Note: the PDK is modified. The flow below ran on ASAP7 with modified .lib files, in which the cells' delays, pin capacitances and power were randomly rescaled. The results are therefore not those of the original ASAP7. The other PDK files (.lef, .gds, wire RC) are unchanged.

`config.mk`:
```
export PLATFORM = asap7
export DESIGN_NAME = ram_fifo_ctrl
export DESIGN_NICKNAME = d
export VERILOG_FILES = /design/src/rtl/ram_fifo_ctrl.sv
export SDC_FILE = /design/constraint.sdc
export NUM_CORES = 1
export LEC_CHECK = 0
export BUFFER_PORTS_ARGS = -buffer_cell BUFx2_ASAP7_75t_R
export CORE_MARGIN = 0.75
export CORE_UTILIZATION = 30
export CORNER = TC
export DETAILED_ROUTE_END_ITERATION = 16
export HOLD_SLACK_MARGIN = 10.0
export SLEW_MARGIN = 20
export SYNTH_ARGS = -nofsm -noshare
export SYNTH_HDL_FRONTEND = slang
export SYNTH_HIERARCHICAL = 1
export SYNTH_MINIMUM_KEEP_SIZE = 0
export SYNTH_SLANG_ARGS = --single-unit
export TC_NLDM_LIB_FILES = /design/modified/asap7sc7p5t_AO_RVT_TT_nldm_211120.lib /design/modified/asap7sc7p5t_INVBUF_RVT_TT_nldm_220122.lib /design/modified/asap7sc7p5t_OA_RVT_TT_nldm_211120.lib /design/modified/asap7sc7p5t_SIMPLE_RVT_TT_nldm_211120.lib /design/modified/asap7sc7p5t_SEQ_RVT_TT_nldm_220123.lib
```
`constraint.sdc`:
```
# times in ps, capacitances in fF
create_clock -name clk_i -period 390 [get_ports clk_i]
set_clock_uncertainty 20 [all_clocks]
set_input_delay 78 -clock clk_i [delete_from_list [all_inputs] [get_ports clk_i]]
set_output_delay 78 -clock clk_i [all_outputs]
set_load 2 [all_outputs]
```
`src/rtl/ram_fifo_ctrl.sv`:
```
// Ready/valid FIFO built around a single-port-pair synchronous RAM.
// The RAM read register doubles as the output stage, so the FIFO holds
// depth_p entries in the array plus one in the read register.

module ram_1r1w_sync #(
  parameter int width_p = 8,
  parameter int depth_p = 16,
  localparam int addr_w = $clog2(depth_p)
) (
  input  logic              clk_i,
  input  logic              reset_i,
  input  logic              wr_valid_i,
  input  logic [addr_w-1:0] wr_addr_i,
  input  logic [width_p-1:0] wr_data_i,
  input  logic              rd_valid_i,
  input  logic [addr_w-1:0] rd_addr_i,
  output logic [width_p-1:0] rd_data_o
);

  logic [width_p-1:0] mem [depth_p];

  // Storage array: written only on an enabled write, never reset.
  always_ff @(posedge clk_i) begin
    if (wr_valid_i) mem[wr_addr_i] <= wr_data_i;
  end

  // Read register: cleared on reset, loaded only on an enabled read, else holds.
  always_ff @(posedge clk_i) begin
    if (reset_i)         rd_data_o <= '0;
    else if (rd_valid_i) rd_data_o <= mem[rd_addr_i];
  end

endmodule

module ram_fifo_ctrl #(
  parameter int width_p = 8,
  parameter int depth_p = 16,
  localparam int addr_w  = $clog2(depth_p),
  localparam int cnt_w   = $clog2(depth_p + 1),
  localparam int count_w = $clog2(depth_p + 2)
) (
  input  logic               clk_i,
  input  logic               reset_ni,
  input  logic               valid_i,
  input  logic [width_p-1:0] data_i,
  output logic               ready_o,
  output logic               valid_o,
  output logic [width_p-1:0] data_o,
  input  logic               ready_i,
  output logic [count_w-1:0] count_o
);

  localparam logic [cnt_w-1:0]  depth_c = cnt_w'(depth_p);
  localparam logic [addr_w-1:0] last_c  = addr_w'(depth_p - 1);

  logic [addr_w-1:0] wr_ptr;
  logic [addr_w-1:0] rd_ptr;
  logic [cnt_w-1:0]  ram_cnt;
  logic              push;
  logic              pop;
  logic              fetch;

  // ram_cnt only counts writes committed at earlier edges, so a fetch
  // never targets the slot being written this cycle; no bypass needed.
  assign ready_o = reset_ni & (ram_cnt != depth_c);
  assign push    = valid_i & ready_o;
  assign pop     = valid_o & ready_i;
  assign fetch   = (ram_cnt != '0) & (~valid_o | pop);
  assign count_o = count_w'(ram_cnt) + count_w'(valid_o);

  // Pointer, occupancy and output-valid bookkeeping.
  always_ff @(posedge clk_i) begin
    if (!reset_ni) begin
      wr_ptr  <= '0;
      rd_ptr  <= '0;
      ram_cnt <= '0;
      valid_o <= 1'b0;
    end else begin
      if (push)  wr_ptr <= (wr_ptr == last_c) ? '0 : wr_ptr + 1'b1;
      if (fetch) rd_ptr <= (rd_ptr == last_c) ? '0 : rd_ptr + 1'b1;
      ram_cnt <= ram_cnt + cnt_w'(push) - cnt_w'(fetch);
      if (fetch)    valid_o <= 1'b1;
      else if (pop) valid_o <= 1'b0;
    end
  end

  ram_1r1w_sync #(
    .width_p (width_p),
    .depth_p (depth_p)
  ) u_ram (
    .clk_i      (clk_i),
    .reset_i    (~reset_ni),
    .wr_valid_i (push),
    .wr_addr_i  (wr_ptr),
    .wr_data_i  (data_i),
    .rd_valid_i (fetch),
    .rd_addr_i  (rd_ptr),
    .rd_data_o  (data_o)
  );

endmodule

```
`asap7_excerpts/config.mk`:
```
# Excerpt of asap7/config.mk
# The design's config.mk overrides what is set with ?=.
export DONT_USE_CELLS          = *x1p*_ASAP7* *xp*_ASAP7*
export DONT_USE_CELLS          += SDF* ICG*
export PLACE_DENSITY ?= 0.60
export MIN_ROUTING_LAYER       ?= M2
export MIN_CLK_ROUTING_LAYER   ?= M4
export MAX_ROUTING_LAYER       ?= M7
```
`asap7_excerpts/tech.lef`:
```
# Excerpt of asap7/lef/asap7_tech_1x_201209.lef
LAYER M2
  TYPE ROUTING ;
  DIRECTION HORIZONTAL ;
  WIDTH 0.018 ;
  PITCH 0.045 0.036 ;
END M2
LAYER M3
  TYPE ROUTING ;
  DIRECTION VERTICAL ;
  PITCH 0.036 ;
  WIDTH 0.018 ;
END M3
LAYER M4
  TYPE ROUTING ;
  DIRECTION HORIZONTAL ;
  PITCH 0.048 ;
  WIDTH 0.024 ;
END M4
LAYER M5
  TYPE ROUTING ;
  DIRECTION VERTICAL ;
  PITCH 0.048 ;
  WIDTH 0.024 ;
END M5
LAYER M6
  TYPE ROUTING ;
  DIRECTION HORIZONTAL ;
  PITCH 0.064 ;
  WIDTH 0.032 ;
END M6
LAYER M7
  TYPE ROUTING ;
  DIRECTION VERTICAL ;
  PITCH 0.064 ;
  WIDTH 0.032 ;
  TYPE ROUTING ;
  DIRECTION VERTICAL ;
END M7
# Excerpt of asap7/lef/asap7sc7p5t_28_R_1x_220121a.lef
SITE asap7sc7p5t
  CLASS CORE ;
  SIZE 0.054 BY 0.270 ;
END asap7sc7p5t
```
`asap7_excerpts/setRC.tcl`:
```
# Excerpt of asap7/setRC.tcl
# kohm/um and fF/um, for estimates until the routed wires are extracted.
set_layer_rc -layer M2 -resistance 4.62311E-02 -capacitance 1.84542E-01
set_layer_rc -layer M3 -resistance 3.63251E-02 -capacitance 1.53955E-01
set_layer_rc -layer M4 -resistance 2.03083E-02 -capacitance 1.89434E-01
set_layer_rc -layer M5 -resistance 1.93005E-02 -capacitance 1.71593E-01
set_layer_rc -layer M6 -resistance 1.18619E-02 -capacitance 1.76146E-01
set_layer_rc -layer M7 -resistance 1.25311E-02 -capacitance 1.47030E-01
set_wire_rc -signal -resistance 3.23151E-02 -capacitance 1.73323E-01
set_wire_rc -clock -resistance 5.13971E-02 -capacitance 1.44549E-01
```
`asap7_excerpts/modified/cells.lib`:
```
/* modified .lib (not the original values) */
/* Excerpt of the modified library that the flow read. It holds, for a selection of cell families,
   the type with the most instances after synthesis (run 1). It also covers part of the worst setup
   path after layout (run 1). Some of that path's arcs have their delay table, with only the index
   points near the path's slews and loads. Where several tables fit an arc's edges, the slowest sets
   its delay; tables that set no delay on this path are left out. Further tables are examples, with
   their first few index points only. All files have the units and conditions of the first. Other
   cells, attributes and tables are omitted. */
/* /design/modified/asap7sc7p5t_AO_RVT_TT_nldm_211120.lib (modified) */
library (asap7sc7p5t_AO_RVT_TT_nldm_211120) {
  delay_model : table_lookup;
  capacitive_load_unit (1,ff);
  leakage_power_unit : "1pW";
  time_unit : "1ps";
  voltage_unit : "1V";
  input_threshold_pct_fall : 50;
  input_threshold_pct_rise : 50;
  nom_voltage : 0.7;
  output_threshold_pct_fall : 50;
  output_threshold_pct_rise : 50;
  slew_lower_threshold_pct_fall : 10;
  slew_lower_threshold_pct_rise : 10;
  slew_upper_threshold_pct_fall : 90;
  slew_upper_threshold_pct_rise : 90;
  lu_table_template (delay_template_7x7_x1) {
    variable_1 : input_net_transition;
    variable_2 : total_output_net_capacitance;
  }
  power_lut_template (power_template_7x7_x1) {
    variable_1 : input_transition_time;
    variable_2 : total_output_net_capacitance;
  }
  cell (AO21x1_ASAP7_75t_R) {
    area : 0.08748;
    leakage_power () {
      value : 191.706;
    }
    pin (Y) {
      direction : output;
      function : "(A1 * A2) + (B)";
      timing () {
        related_pin : "A1";
        timing_sense : positive_unate;
        timing_type : combinational;
        cell_rise (delay_template_7x7_x1) {
          index_1 ("5, 10");
          index_2 ("0.72, 1.44");
          values ( \
            "10.0971, 12.0789", \
            "10.768, 12.7489" \
          );
        }
      }
      internal_power () {
        related_pin : "B";
        when : "(!A1 * !A2)";
        rise_power (power_template_7x7_x1) {
          index_1 ("5, 10");
          index_2 ("0.72, 1.44");
          values ( \
            "0.125329, 0.130356", \
            "0.120171, 0.124914" \
          );
        }
      }
    }
    pin (A1) {
      direction : input;
      capacitance : 0.422579;
      rise_capacitance : 0.422579;
      fall_capacitance : 0.416084;
    }
    pin (A2) {
      direction : input;
      capacitance : 0.433215;
      rise_capacitance : 0.433215;
      fall_capacitance : 0.432904;
    }
    pin (B) {
      direction : input;
      capacitance : 0.43376;
      rise_capacitance : 0.429028;
      fall_capacitance : 0.43376;
    }
  }
}
/* /design/modified/asap7sc7p5t_INVBUF_RVT_TT_nldm_220122.lib (modified) */
library (asap7sc7p5t_INVBUF_RVT_TT_nldm_211120) {
  lu_table_template (delay_template_7x7_x1) {
    variable_1 : input_net_transition;
    variable_2 : total_output_net_capacitance;
  }
  cell (BUFx2_ASAP7_75t_R) {
    area : 0.0729;
    leakage_power () {
      value : 212.825;
    }
    pin (Y) {
      direction : output;
      function : "A";
      timing () {
        related_pin : "A";
        timing_sense : positive_unate;
        timing_type : combinational;
        cell_fall (delay_template_7x7_x1) {
          index_1 ("5, 10, 20");
          index_2 ("1.44, 2.88, 5.76");
          values ( \
            "19.2078, 22.3784, 27.8517", \
            "20.9605, 24.1537, 29.6276", \
            "24.7877, 27.8919, 33.2961" \
          );
        }
      }
    }
    pin (A) {
      direction : input;
      capacitance : 0.560993;
      rise_capacitance : 0.560993;
      fall_capacitance : 0.560941;
    }
  }
  cell (INVx1_ASAP7_75t_R) {
    area : 0.04374;
    leakage_power () {
      value : 63.9485;
    }
    pin (Y) {
      direction : output;
      function : "!A";
      timing () {
        related_pin : "A";
        timing_sense : negative_unate;
        timing_type : combinational;
        cell_rise (delay_template_7x7_x1) {
          index_1 ("5, 10, 20");
          index_2 ("0.72, 1.44");
          values ( \
            "5.04222, 7.18411", \
            "6.35053, 8.47961", \
            "8.46304, 11.1461" \
          );
        }
      }
    }
    pin (A) {
      direction : input;
      capacitance : 0.51454;
      rise_capacitance : 0.51454;
      fall_capacitance : 0.514307;
    }
  }
}
/* /design/modified/asap7sc7p5t_OA_RVT_TT_nldm_211120.lib (modified) */
library (asap7sc7p5t_OA_RVT_TT_nldm_211120) {
  lu_table_template (delay_template_7x7_x1) {
    variable_1 : input_net_transition;
    variable_2 : total_output_net_capacitance;
  }
  cell (OA21x2_ASAP7_75t_R) {
    area : 0.10206;
    leakage_power () {
      value : 241.838;
    }
    pin (Y) {
      direction : output;
      function : "(A1 * B) + (A2 * B)";
      timing () {
        related_pin : "A1";
        timing_sense : positive_unate;
        timing_type : combinational;
        cell_rise (delay_template_7x7_x1) {
          index_1 ("5, 10");
          index_2 ("1.44, 2.88");
          values ( \
            "17.459, 20.5115", \
            "18.7178, 21.7683" \
          );
        }
      }
    }
    pin (A1) {
      direction : input;
      capacitance : 0.4382;
      rise_capacitance : 0.432245;
      fall_capacitance : 0.4382;
    }
    pin (A2) {
      direction : input;
      capacitance : 0.462064;
      rise_capacitance : 0.4613;
      fall_capacitance : 0.462064;
    }
    pin (B) {
      direction : input;
      capacitance : 0.452397;
      rise_capacitance : 0.452397;
      fall_capacitance : 0.446438;
    }
  }
}
/* /design/modified/asap7sc7p5t_SIMPLE_RVT_TT_nldm_211120.lib (modified) */
library (asap7sc7p5t_SIMPLE_RVT_TT_nldm_211120) {
  lu_table_template (delay_template_7x7_x1) {
    variable_1 : input_net_transition;
    variable_2 : total_output_net_capacitance;
  }
  power_lut_template (power_template_7x7_x1) {
    variable_1 : input_transition_time;
    variable_2 : total_output_net_capacitance;
  }
  cell (AND2x2_ASAP7_75t_R) {
    area : 0.08748;
    leakage_power () {
      value : 119.829;
    }
    pin (Y) {
      direction : output;
      function : "(A * B)";
      timing () {
        related_pin : "A";
        timing_sense : positive_unate;
        timing_type : combinational;
        cell_rise (delay_template_7x7_x1) {
          index_1 ("5, 10");
          index_2 ("1.44, 2.88, 5.76");
          values ( \
            "19.4254, 23.0074, 29.2308", \
            "20.6363, 24.2075, 30.4549" \
          );
        }
      }
    }
    pin (A) {
      direction : input;
      capacitance : 0.473659;
      rise_capacitance : 0.473659;
      fall_capacitance : 0.460701;
    }
    pin (B) {
      direction : input;
      capacitance : 0.515796;
      rise_capacitance : 0.515504;
      fall_capacitance : 0.515796;
    }
  }
  cell (FAx1_ASAP7_75t_R) {
    area : 0.20412;
    leakage_power () {
      value : 224.92;
    }
    pin (CON) {
      direction : output;
      function : "(!A * !B) + (!A * !CI) + (!B * !CI)";
      timing () {
        related_pin : "A";
        timing_sense : negative_unate;
        timing_type : combinational;
        cell_rise (delay_template_7x7_x1) {
          index_1 ("5, 10, 20");
          index_2 ("0.72, 1.44");
          values ( \
            "13.0176, 16.8363", \
            "14.102, 17.9571", \
            "16.0422, 19.8925" \
          );
        }
      }
    }
    pin (SN) {
      direction : output;
      function : "(A * B * !CI) + (A * !B * CI) + (!A * B * CI) + (!A * !B * !CI)";
    }
    pin (A) {
      direction : input;
      capacitance : 1.33368;
      rise_capacitance : 1.331;
      fall_capacitance : 1.33368;
    }
    pin (B) {
      direction : input;
      capacitance : 1.4576;
      rise_capacitance : 1.45698;
      fall_capacitance : 1.4576;
    }
    pin (CI) {
      direction : input;
      capacitance : 1.09096;
      rise_capacitance : 1.08938;
      fall_capacitance : 1.09096;
    }
  }
  cell (NAND2x1_ASAP7_75t_R) {
    area : 0.08748;
    leakage_power () {
      value : 66.6019;
    }
    pin (Y) {
      direction : output;
      function : "(!A) + (!B)";
      timing () {
        related_pin : "A";
        timing_sense : negative_unate;
        timing_type : combinational;
        cell_rise (delay_template_7x7_x1) {
          index_1 ("5, 10");
          index_2 ("0.72, 1.44");
          values ( \
            "8.09414, 10.4062", \
            "9.43215, 11.8201" \
          );
        }
      }
      internal_power () {
        related_pin : "B";
        rise_power (power_template_7x7_x1) {
          index_1 ("5, 10, 20");
          index_2 ("0.72, 1.44, 2.88");
          values ( \
            "0.317988, 0.330637, 0.340882", \
            "0.305478, 0.315388, 0.326852", \
            "0.293102, 0.300643, 0.312066" \
          );
        }
      }
    }
    pin (A) {
      direction : input;
      capacitance : 0.802048;
      rise_capacitance : 0.802048;
      fall_capacitance : 0.772717;
    }
    pin (B) {
      direction : input;
      capacitance : 0.802168;
      rise_capacitance : 0.800963;
      fall_capacitance : 0.802168;
    }
  }
  cell (NOR2x1_ASAP7_75t_R) {
    area : 0.08748;
    leakage_power () {
      value : 131.3;
    }
    pin (Y) {
      direction : output;
      function : "(!A * !B)";
      timing () {
        related_pin : "B";
        timing_sense : negative_unate;
        timing_type : combinational;
        cell_rise (delay_template_7x7_x1) {
          index_1 ("5, 10, 20, 40");
          index_2 ("0.72, 1.44");
          values ( \
            "5.83615, 7.92566", \
            "6.89655, 9.03787", \
            "8.71731, 11.2359", \
            "11.1297, 14.4939" \
          );
        }
      }
    }
    pin (A) {
      direction : input;
      capacitance : 1.09148;
      rise_capacitance : 1.05048;
      fall_capacitance : 1.09148;
    }
    pin (B) {
      direction : input;
      capacitance : 1.10873;
      rise_capacitance : 1.10873;
      fall_capacitance : 1.10603;
    }
  }
  cell (OR3x1_ASAP7_75t_R) {
    area : 0.08748;
    pin (Y) {
      direction : output;
      function : "(A) + (B) + (C)";
      timing () {
        related_pin : "C";
        timing_sense : positive_unate;
        timing_type : combinational;
        cell_fall (delay_template_7x7_x1) {
          index_1 ("40, 80");
          index_2 ("1.44, 2.88, 5.76");
          values ( \
            "34.6298, 39.9998, 49.2401", \
            "39.5211, 45.0775, 54.4783" \
          );
        }
      }
    }
    pin (A) {
      direction : input;
      capacitance : 0.514613;
      rise_capacitance : 0.514613;
      fall_capacitance : 0.512788;
    }
    pin (B) {
      direction : input;
      capacitance : 0.481164;
      rise_capacitance : 0.471316;
      fall_capacitance : 0.481164;
    }
    pin (C) {
      direction : input;
      capacitance : 0.481413;
      rise_capacitance : 0.470647;
      fall_capacitance : 0.481413;
    }
  }
  cell (OR4x1_ASAP7_75t_R) {
    area : 0.10206;
    leakage_power () {
      value : 70.1733;
    }
    pin (Y) {
      direction : output;
      function : "(A) + (B) + (C) + (D)";
    }
    pin (A) {
      direction : input;
      capacitance : 0.518672;
      rise_capacitance : 0.518672;
      fall_capacitance : 0.515473;
    }
    pin (B) {
      direction : input;
      capacitance : 0.480114;
      rise_capacitance : 0.470734;
      fall_capacitance : 0.480114;
    }
    pin (C) {
      direction : input;
      capacitance : 0.476566;
      rise_capacitance : 0.467215;
      fall_capacitance : 0.476566;
    }
    pin (D) {
      direction : input;
      capacitance : 0.493492;
      rise_capacitance : 0.482669;
      fall_capacitance : 0.493492;
    }
  }
  cell (XNOR2x2_ASAP7_75t_R) {
    area : 0.16038;
    leakage_power () {
      value : 357.171;
    }
    pin (Y) {
      direction : output;
      function : "(A * B) + (!A * !B)";
      timing () {
        related_pin : "B";
        timing_sense : negative_unate;
        timing_type : combinational;
        when : "!A";
        cell_fall (delay_template_7x7_x1) {
          index_1 ("10, 20, 40");
          index_2 ("1.44, 2.88, 5.76");
          values ( \
            "31.3395, 34.5256, 39.7586", \
            "33.6496, 36.857, 42.0831", \
            "37.1024, 40.3056, 45.5274" \
          );
        }
      }
    }
    pin (A) {
      direction : input;
      capacitance : 0.992108;
      rise_capacitance : 0.987761;
      fall_capacitance : 0.992108;
    }
    pin (B) {
      direction : input;
      capacitance : 0.959155;
      rise_capacitance : 0.959155;
      fall_capacitance : 0.852485;
    }
  }
}
/* /design/modified/asap7sc7p5t_SEQ_RVT_TT_nldm_220123.lib (modified) */
library (asap7sc7p5t_SEQ_RVT_TT_nldm_220123) {
  lu_table_template (delay_template_7x7) {
    variable_1 : input_net_transition;
    variable_2 : total_output_net_capacitance;
  }
  power_lut_template (passive_power_template_7x1) {
    variable_1 : input_transition_time;
  }
  cell (DFFHQNx1_ASAP7_75t_R) {
    area : 0.2916;
    leakage_power () {
      value : 243.521;
    }
    pin (QN) {
      direction : output;
      function : "IQN";
      timing () {
        related_pin : "CLK";
        timing_sense : non_unate;
        timing_type : rising_edge;
        cell_fall (delay_template_7x7) {
          index_1 ("10, 20, 40");
          index_2 ("5.76, 11.52");
          values ( \
            "46.0592, 59.0539", \
            "48.122, 61.1212", \
            "51.6688, 64.6777" \
          );
        }
      }
    }
    pin (CLK) {
      direction : input;
      capacitance : 0.441504;
      rise_capacitance : 0.441254;
      fall_capacitance : 0.441504;
      internal_power () {
        when : "(!D * !QN)";
        fall_power (passive_power_template_7x1) {
          index_1 ("5, 10, 20");
          values ( \
            "0.671389, 0.667374, 0.660472" \
          );
        }
      }
    }
    pin (D) {
      direction : input;
      capacitance : 0.519704;
      rise_capacitance : 0.519704;
      fall_capacitance : 0.516807;
    }
    ff (IQN,IQNN) {
      clocked_on : "CLK";
      next_state : "!D";
    }
  }
}
```
Results with the modified .lib:
Use of the excerpt's cells after synthesis (run 1)
Cells by type
  DFFHQNx1: number 150, total area 43.740 um^2
  NAND2x1: number 127, total area 11.110 um^2
  AO21x1: number 96, total area 8.398 um^2
  BUFx2: number 91, total area 6.634 um^2
  NOR2x1: number 76, total area 6.648 um^2
  OA21x2: number 74, total area 7.552 um^2
  INVx1: number 72, total area 3.149 um^2
  AND2x2: number 23, total area 2.012 um^2
  OR4x1: number 14, total area 1.429 um^2
  OR3x1: number 11, total area 0.962 um^2
  XNOR2x2: number 7, total area 1.123 um^2
  FAx1: number 1, total area 0.204 um^2
  other types (21): number 137, total area 16.023 um^2
  total: number 879, total area 108.986 um^2

Worst setup path after layout (run 1), arc by arc
With extracted wires. A load is pins plus wire; the timer also models wire resistance, so a delay can differ from the table's value at that load.
Start of the path
  path type: register to output
  clock arrival at the launching flip-flop: 90.1 ps
Arc by arc
  DFFHQNx1: pins CLK -> QN, transitions rise -> fall, input wire delay 0.0 ps, input transition 16.6 ps, fanout 10, output load 7.79 fF, arc delay 51.4 ps
  OR3x1: pins C -> Y, transitions fall -> fall, input wire delay 1.5 ps, input transition 44.2 ps, fanout 3, output load 1.90 fF, arc delay 36.8 ps
  OR2x2: pins B -> Y, transitions fall -> fall, input wire delay 0.1 ps, input transition 18.7 ps, fanout 2, output load 2.25 fF, arc delay 25.9 ps
  NOR2x1: pins B -> Y, transitions fall -> rise, input wire delay 0.1 ps, input transition 13.1 ps, fanout 1, output load 1.03 fF, arc delay 8.4 ps
  XNOR2x2: pins B -> Y, transitions rise -> fall, input wire delay 0.1 ps, input transition 12.2 ps, fanout 1, output load 0.59 fF, arc delay 30.0 ps
  BUFx2: pins A -> Y, transitions fall -> fall, input wire delay 0.0 ps, input transition 8.0 ps, fanout 1, output load 2.12 fF, arc delay 21.7 ps
End of the path
  arrival time: 266.1 ps
  data required time: 292.0 ps
  setup slack: 25.9 ps

Results with the modified .lib:
==> results.yml, run 1 <==
status:
  status: "complete, no violations"
timing:
  hold_viol: 0
  setup_tns_ps: 0
  post-route-min-period_ps: 364
  setup_viol: 0
  finalMaxSlewViolations: 0
  rsz0062_at_grt: "no"
  maxSlewHeadroom_pct: 60.7
  clock.fmax_mhz: 2750
  min_period_over_period_pct: 93.4
  tightest_slew_ps: 126
yosys:
  synth_area_leaders: "DFFHQNx1 40%, NAND2x1 10%, AO21x1 7.7%"
  yosysMostFrequentCell: "DFFHQNx1"
  yosysTopAreaCellShare_pct: 40.1
  synth_fp_nets: 892
  synth_cell_types: 33
  ys_ff_latch: 150
  yosys.area.top_type: "DFFHQNx1"
  ys_seq_area_share_pct: 40.1
  async_flop_share_pct: 0
  synthCells: 879
  ys.flop_type: "DFFHQNx1"
  post_synth.cell_area_avg_um2: 0.124
  yosysWarnings: 33
  synth_common_cells: "150 x DFFHQNx1, 127 x NAND2x1, 96 x AO21x1"
  synth_area_um2: 109
critical_path:
  cp_num_buf_inv: 1
  crit_required_ps: 292
  worstSetupPathType: "reg -> out"
  max_stage_delay_ps: 51
  crit_path_top_delay_cell: "DFFHQNx1"
  crit_family: "simple AND/OR/NAND/NOR gates"
  cp-start-kind: "flop"
  crit_path_end_kind: "primary output"
  cp_max_fo: 10
  crit_chain: "OR3x1 > OR2x2 > NOR2x1 > XNOR2x2 > BUFx2"
  arrival_ps: 266
drt:
  routedWlPerCell_um: 2.10
  first_iter_violations: 149
  dr.pass1.iters: 3
  post-route-drc-count: 0
  drtAntennaViolNets: 0
  vias: 6619
  avgViaCountPerCell: 6.87
  finalWirelength_mm: 2.02
power_and_ir_drop:
  power_leakage_uw: 0.125
  p_seq_share_pct: 42.1
  pwr_density_cell_nw_per_um2: 15500
  p_switching_uw: 475
  vdd_drop_max_mv: 4.63
  p_comb_share_pct: 32.1
  clockPowerShare_pct: 25.8
  internal_power_uw: 1250
  swShare_pct: 27.5
place:
  io_buffers: 26
  place.gp.congestion: 0.538
  post_dp_cell_area_um2: 105
  detailed_place_hpwl_mm: 1.33
global_route:
  grt_max_degree: 64
  grt_pass1_vias: 6027
  grt.overflow.total: 0
  grt_pass1_wl_mm: 3.13
  grt_use_total_pct: 5.83
die:
  start_util_pct: 30.3
  die_height_um: 20.6
  fp.coreArea_um2: 359
  placementRows: 70
  die_area_um2: 423
  die_w_um: 20.6
  io_pins: 27
cts:
  path_clk_slew_ps: 17
  htree_num_levels: 4
  cts_made_buffers: 17
  clockRootBuffer: "BUFx4"
  cts_sinks: 150
  clockBufferDepth: 2
  clk_latency_ps: 91
  cts_tree: "done"
layout:
  drive_gt1_share_pct: 30.2
  n_antenna_cell: 0
  fill_cells: 1611
  syn_to_final_growth_pct: 2.18
  nets: 826
  utilization_pct: 31.0
  stdcell_area_um2: 111
flow_run:
  max-cap-violations: 0
worst_hold_path:
  holdCritPathClass: "in -> reg"
[metal layers]
layer  share of wire, %  global-route usage, %  wire length (µm)
M2                   47                   14.5               956
M5                  1.1                   1.07                22
M7                    0                      0                 0
M6                    0                      0                 0
M4                  4.5                   1.56                91
M3                   47                   11.2               949
[cell usage in the layout, fill, tap and decap left out, types with 2 or more instances in the layout]
master	Yosys	final
OA21x2	74	74
INVx5	0	4
AO21x1	96	96
OA211x2	45	45
INVx4	0	2
NAND2x1	127	127
INVx2	4	5
BUFx10	0	18
AOI21x1	3	3
NOR2x1	76	76
XNOR2x2	7	7
OAI21x1	5	5
BUFx2	91	35
OR3x1	11	11
BUFx3	23	8
AO222x2	2	2
AND2x4	3	3
XNOR2x1	4	4
OR4x1	14	14
XOR2x2	3	3
BUFx6f	15	2
AO32x1	2	2
DFFHQNx1	150	150
OR2x2	3	3
AND2x2	23	23
AND3x1	8	8
AO33x2	6	6
INVx1	72	72
AND4x1	4	4
AND3x2	2	2
[logic make-up after synthesis]
logic type / after synthesis / synth area share, %
AO/OA/AOI/OAI: 233 / 21.6
XOR/XNOR: 14 / 2.11
adder cells (fa/ha/maj): 1 / 0.187
buffers and inverters: 206 / 13.2
flip-flops: 150 / 40.1
AND/OR/NAND/NOR: 275 / 22.8
[worst register-to-register path: stages, from the launching register on]
cell,delay [ps]
DFFHQNx1,53
AND5x1,54
NOR2x1,15
XOR2x2,35
NOR2x1,10
FAx1,25
AND4x1,33
INVx1,6
NAND2x1,9
XNOR2x2,30
AND2x2,18
[area by class of cell]
type                            instances  area, µm²  area share [%]
Clock buffer                           21       4.39            3.94
Tap cell                              140       4.08            3.67
Sequential cell                       150       43.7            39.3
Multi-Input combinational cell        523       50.9            45.7
Timing Repair Buffer                   45       3.54            3.18
Inverter                               76       3.40            3.05
Clock inverter                          9       1.30            1.17
[sequential cells by signal (all words and copies together), names as in the netlist]
| name | cells |
|---|---|
| valid_o | 1 |
| wr_ptr | 4 |
| u_ram/mem | 128 |
| rd_ptr | 4 |
| ram_cnt | 5 |
| u_ram/rd_data_o | 8 |
[timing repair]
action / CTS / global route
setup buffers: 0 / 0
gates resized for setup: 0 / 0
hold buffers: 9 / 0
hold endpoints to repair: 51 / 0
[stage by stage]
| step | hold slack [ps] | std cells | total power [µW] | worst slack, ps |
|---|---|---|---|---|
| floorplan | 21.4 | 879 | 1300 | 73.0 |
| global route | 14.0 | 964 | 1780 | 12.0 |
| global placement | 22.4 | 925 | 1300 | 63.3 |
| finish | 18.7 | 964 | 1730 | 25.9 |
| CTS | 16.1 | 964 | 1740 | 22.8 |
| detailed placement | 22.2 | 925 | 1300 | 60.8 |
[worst paths after layout]
kind	start	endpoint	slack (ps)	cells after the start
setup reg to reg	ram_cnt[1]	ram_cnt[4]	75	10
setup / recovery	ram_cnt[1]	count_o[4]	26	5
hold reg to reg	u_ram/mem[14][4]	u_ram/mem[14][4]	22	2
hold / removal	ready_i	valid_o	19	4
[power groups by stage]
stage	sequential [µW]	clock (µW)	combinational [µW]
global placement	747	0	554
detailed placement	746	0	555
floorplan	733	0	570
finish	728	445	555
CTS	729	449	558
global route	732	464	582
(Power assumes the default switching activity.)
==> run 2, diff against run 1 <==
BUFFER_PORTS_ARGS = unset   (was -buffer_cell BUFx2_ASAP7_75t_R)
DONT_BUFFER_PORTS = 1   (was unset)
clock period = 410 ps   (was 390 ps; I/O delays follow)
Results with the modified .lib:
==> results.yml, run 2 (synthesized netlist as in run 1, its figures left out) <==
drt:
  routedWlPerCell_um: 2.12
  avgViaCountPerCell: 6.89
  post-route-drc-count: 0
  finalWirelength_mm: 2.00
  dr.pass1.iters: 4
  vias: 6490
  first_iter_violations: 137
  drtAntennaViolNets: 0
layout:
  largest_register_ffs: 128
  layout_common_cells: "150 x DFFHQNx1, 127 x NAND2x1, 96 x AO21x1"
  n_antenna_cell: 0
  fill_cells: 1568
  reg_top3: "u_ram/mem: 128 flops, u_ram/rd_data_o: 8 flops, ram_cnt: 5 flops"
  stdcell_count: 942
  drive_gt1_share_pct: 28.3
  nets: 802
  regMostFlops: "u_ram/mem"
  final_common_cell: "DFFHQNx1"
  stdcell_area_um2: 110
  syn_to_final_growth_pct: 0.896
  register_area_um2: 43.7
  multi_input_area_um2: 50.9
timing:
  setup_viol: 0
  tightest_slew_ps: 158
  hold_viol: 0
  fin_hold_ws_ps: 13.5
  maxSlewHeadroom_pct: 50.5
  rsz0062_at_grt: "no"
  setup_tns_ps: 0
  min_period_over_period_pct: 85.1
  clock.fmax_mhz: 2870
  finalMaxSlewViolations: 0
  finalWorstSetupSlack_ps: 61.2
  post-route-min-period_ps: 349
cts:
  clk_latency_ps: 91
  cts_tree: "done"
  clockBufferDepth: 2
  clockRootBuffer: "BUFx4"
  htree_num_levels: 4
  cts_sinks: 150
  path_clk_slew_ps: 17
  cts_made_buffers: 17
  cts_setup_buffers: 0
place:
  detailed_place_hpwl_mm: 1.29
  post_dp_cell_area_um2: 103
  numPlacedInstances: 892
  dpl_worst_slack_ps: 74.7
  io_buffers: 0
  place.gp.congestion: 0.552
global_route:
  grt_pass1_wl_mm: 3.09
  grt_pass1_vias: 5799
  grt_max_degree: 59
  grt.overflow.total: 0
  grt_use_total_pct: 5.77
critical_path:
  crit_required_ps: 308
  arrival_ps: 247
  r2r_slack_ps: 69
  startpoint: "ram_cnt[0]"
  cp-start-kind: "flop"
  crit_path_end_kind: "primary output"
  cp_max_fo: 9
  regToRegStartpoint: "ram_cnt[0]"
  r2r_cells: 8
  timing.rr.end: "u_ram/mem[13][1]"
  worstSetupPathType: "reg -> out"
die:
  start_util_pct: 30.3
  placementRows: 70
  io_pins: 27
  die_area_um2: 423
  fp.coreArea_um2: 359
  die_w_um: 20.6
  die_height_um: 20.6
power_and_ir_drop:
  power_leakage_uw: 0.121
  pwr_density_cell_nw_per_um2: 14800
  vdd_drop_max_mv: 4.05
worst_hold_path:
  hold_depth: 2
  min_from: "data_i[5]"
  holdCritPathClass: "in -> reg"
  min_to: "u_ram/mem[13][5]"
flow_run:
  max-cap-violations: 0
status:
  status: "complete, no violations"
## run 2: cell type report
type / instances / area share, %
repair buffers: 21 / 1.54
inverters: 76 / 3.09
clock buffers: 20 / 3.78
clock inverters: 12 / 1.80
multi-input cells: 523 / 46.3
flip-flops and latches: 150 / 39.8
well taps: 140 / 3.71
## run 2: worst max-delay path by stage
stage | cells past startpoint | slack, ps | end
final | 4 | 61 | count_o[4]
after CTS | 4 | 58 | count_o[4]
after detailed placement | 7 | 75 | u_ram/mem[14][5]
after floorplan | 11 | 89 | u_ram/mem[12][6]
after global placement | 7 | 77 | u_ram/mem[14][7]
after global routing | 4 | 49 | count_o[4]
## run 2: per-stage QoR
step           utilization, %  total power (µW)
2_1_floorplan               -              1240
3_3_place_gp             28.5              1210
3_5_place_dp             28.5              1210
4_1_cts                  30.5              1640
5_1_grt                  30.6              1670
6_report                 30.6              1630
## run 2: routing by layer
metal  vias to the layer above  track usage, %  wire (µm)
M1                        2627               -          -
M2                        3577            14.5        921
M3                         254            11.2        940
M4                          32            1.43        119
M5                           0           0.995         19
M6                           0               0          0
M7                           -               0          0
## run 2: what timing repair did
action | CTS | global route
hold buffers | 12 | 6
resized for setup | 0 | 0
endpoints found under the hold margin | 142 | 11
## run 2: critical path: stages, from the launching register on
cell and delay [ps]:
DFFHQNx1 51, OR3x1 38, OR2x2 26, NOR2x1 8
XNOR2x2 33
## run 2: report_power, final
part / internal (µW) / total [µW] / switching [µW] / leakage, µW
logic: 288 / 511 / 222 / 0.0743
registers: 640 / 692 / 51.8 / 0.0347
clock network: 244 / 426 / 182 / 0.0116
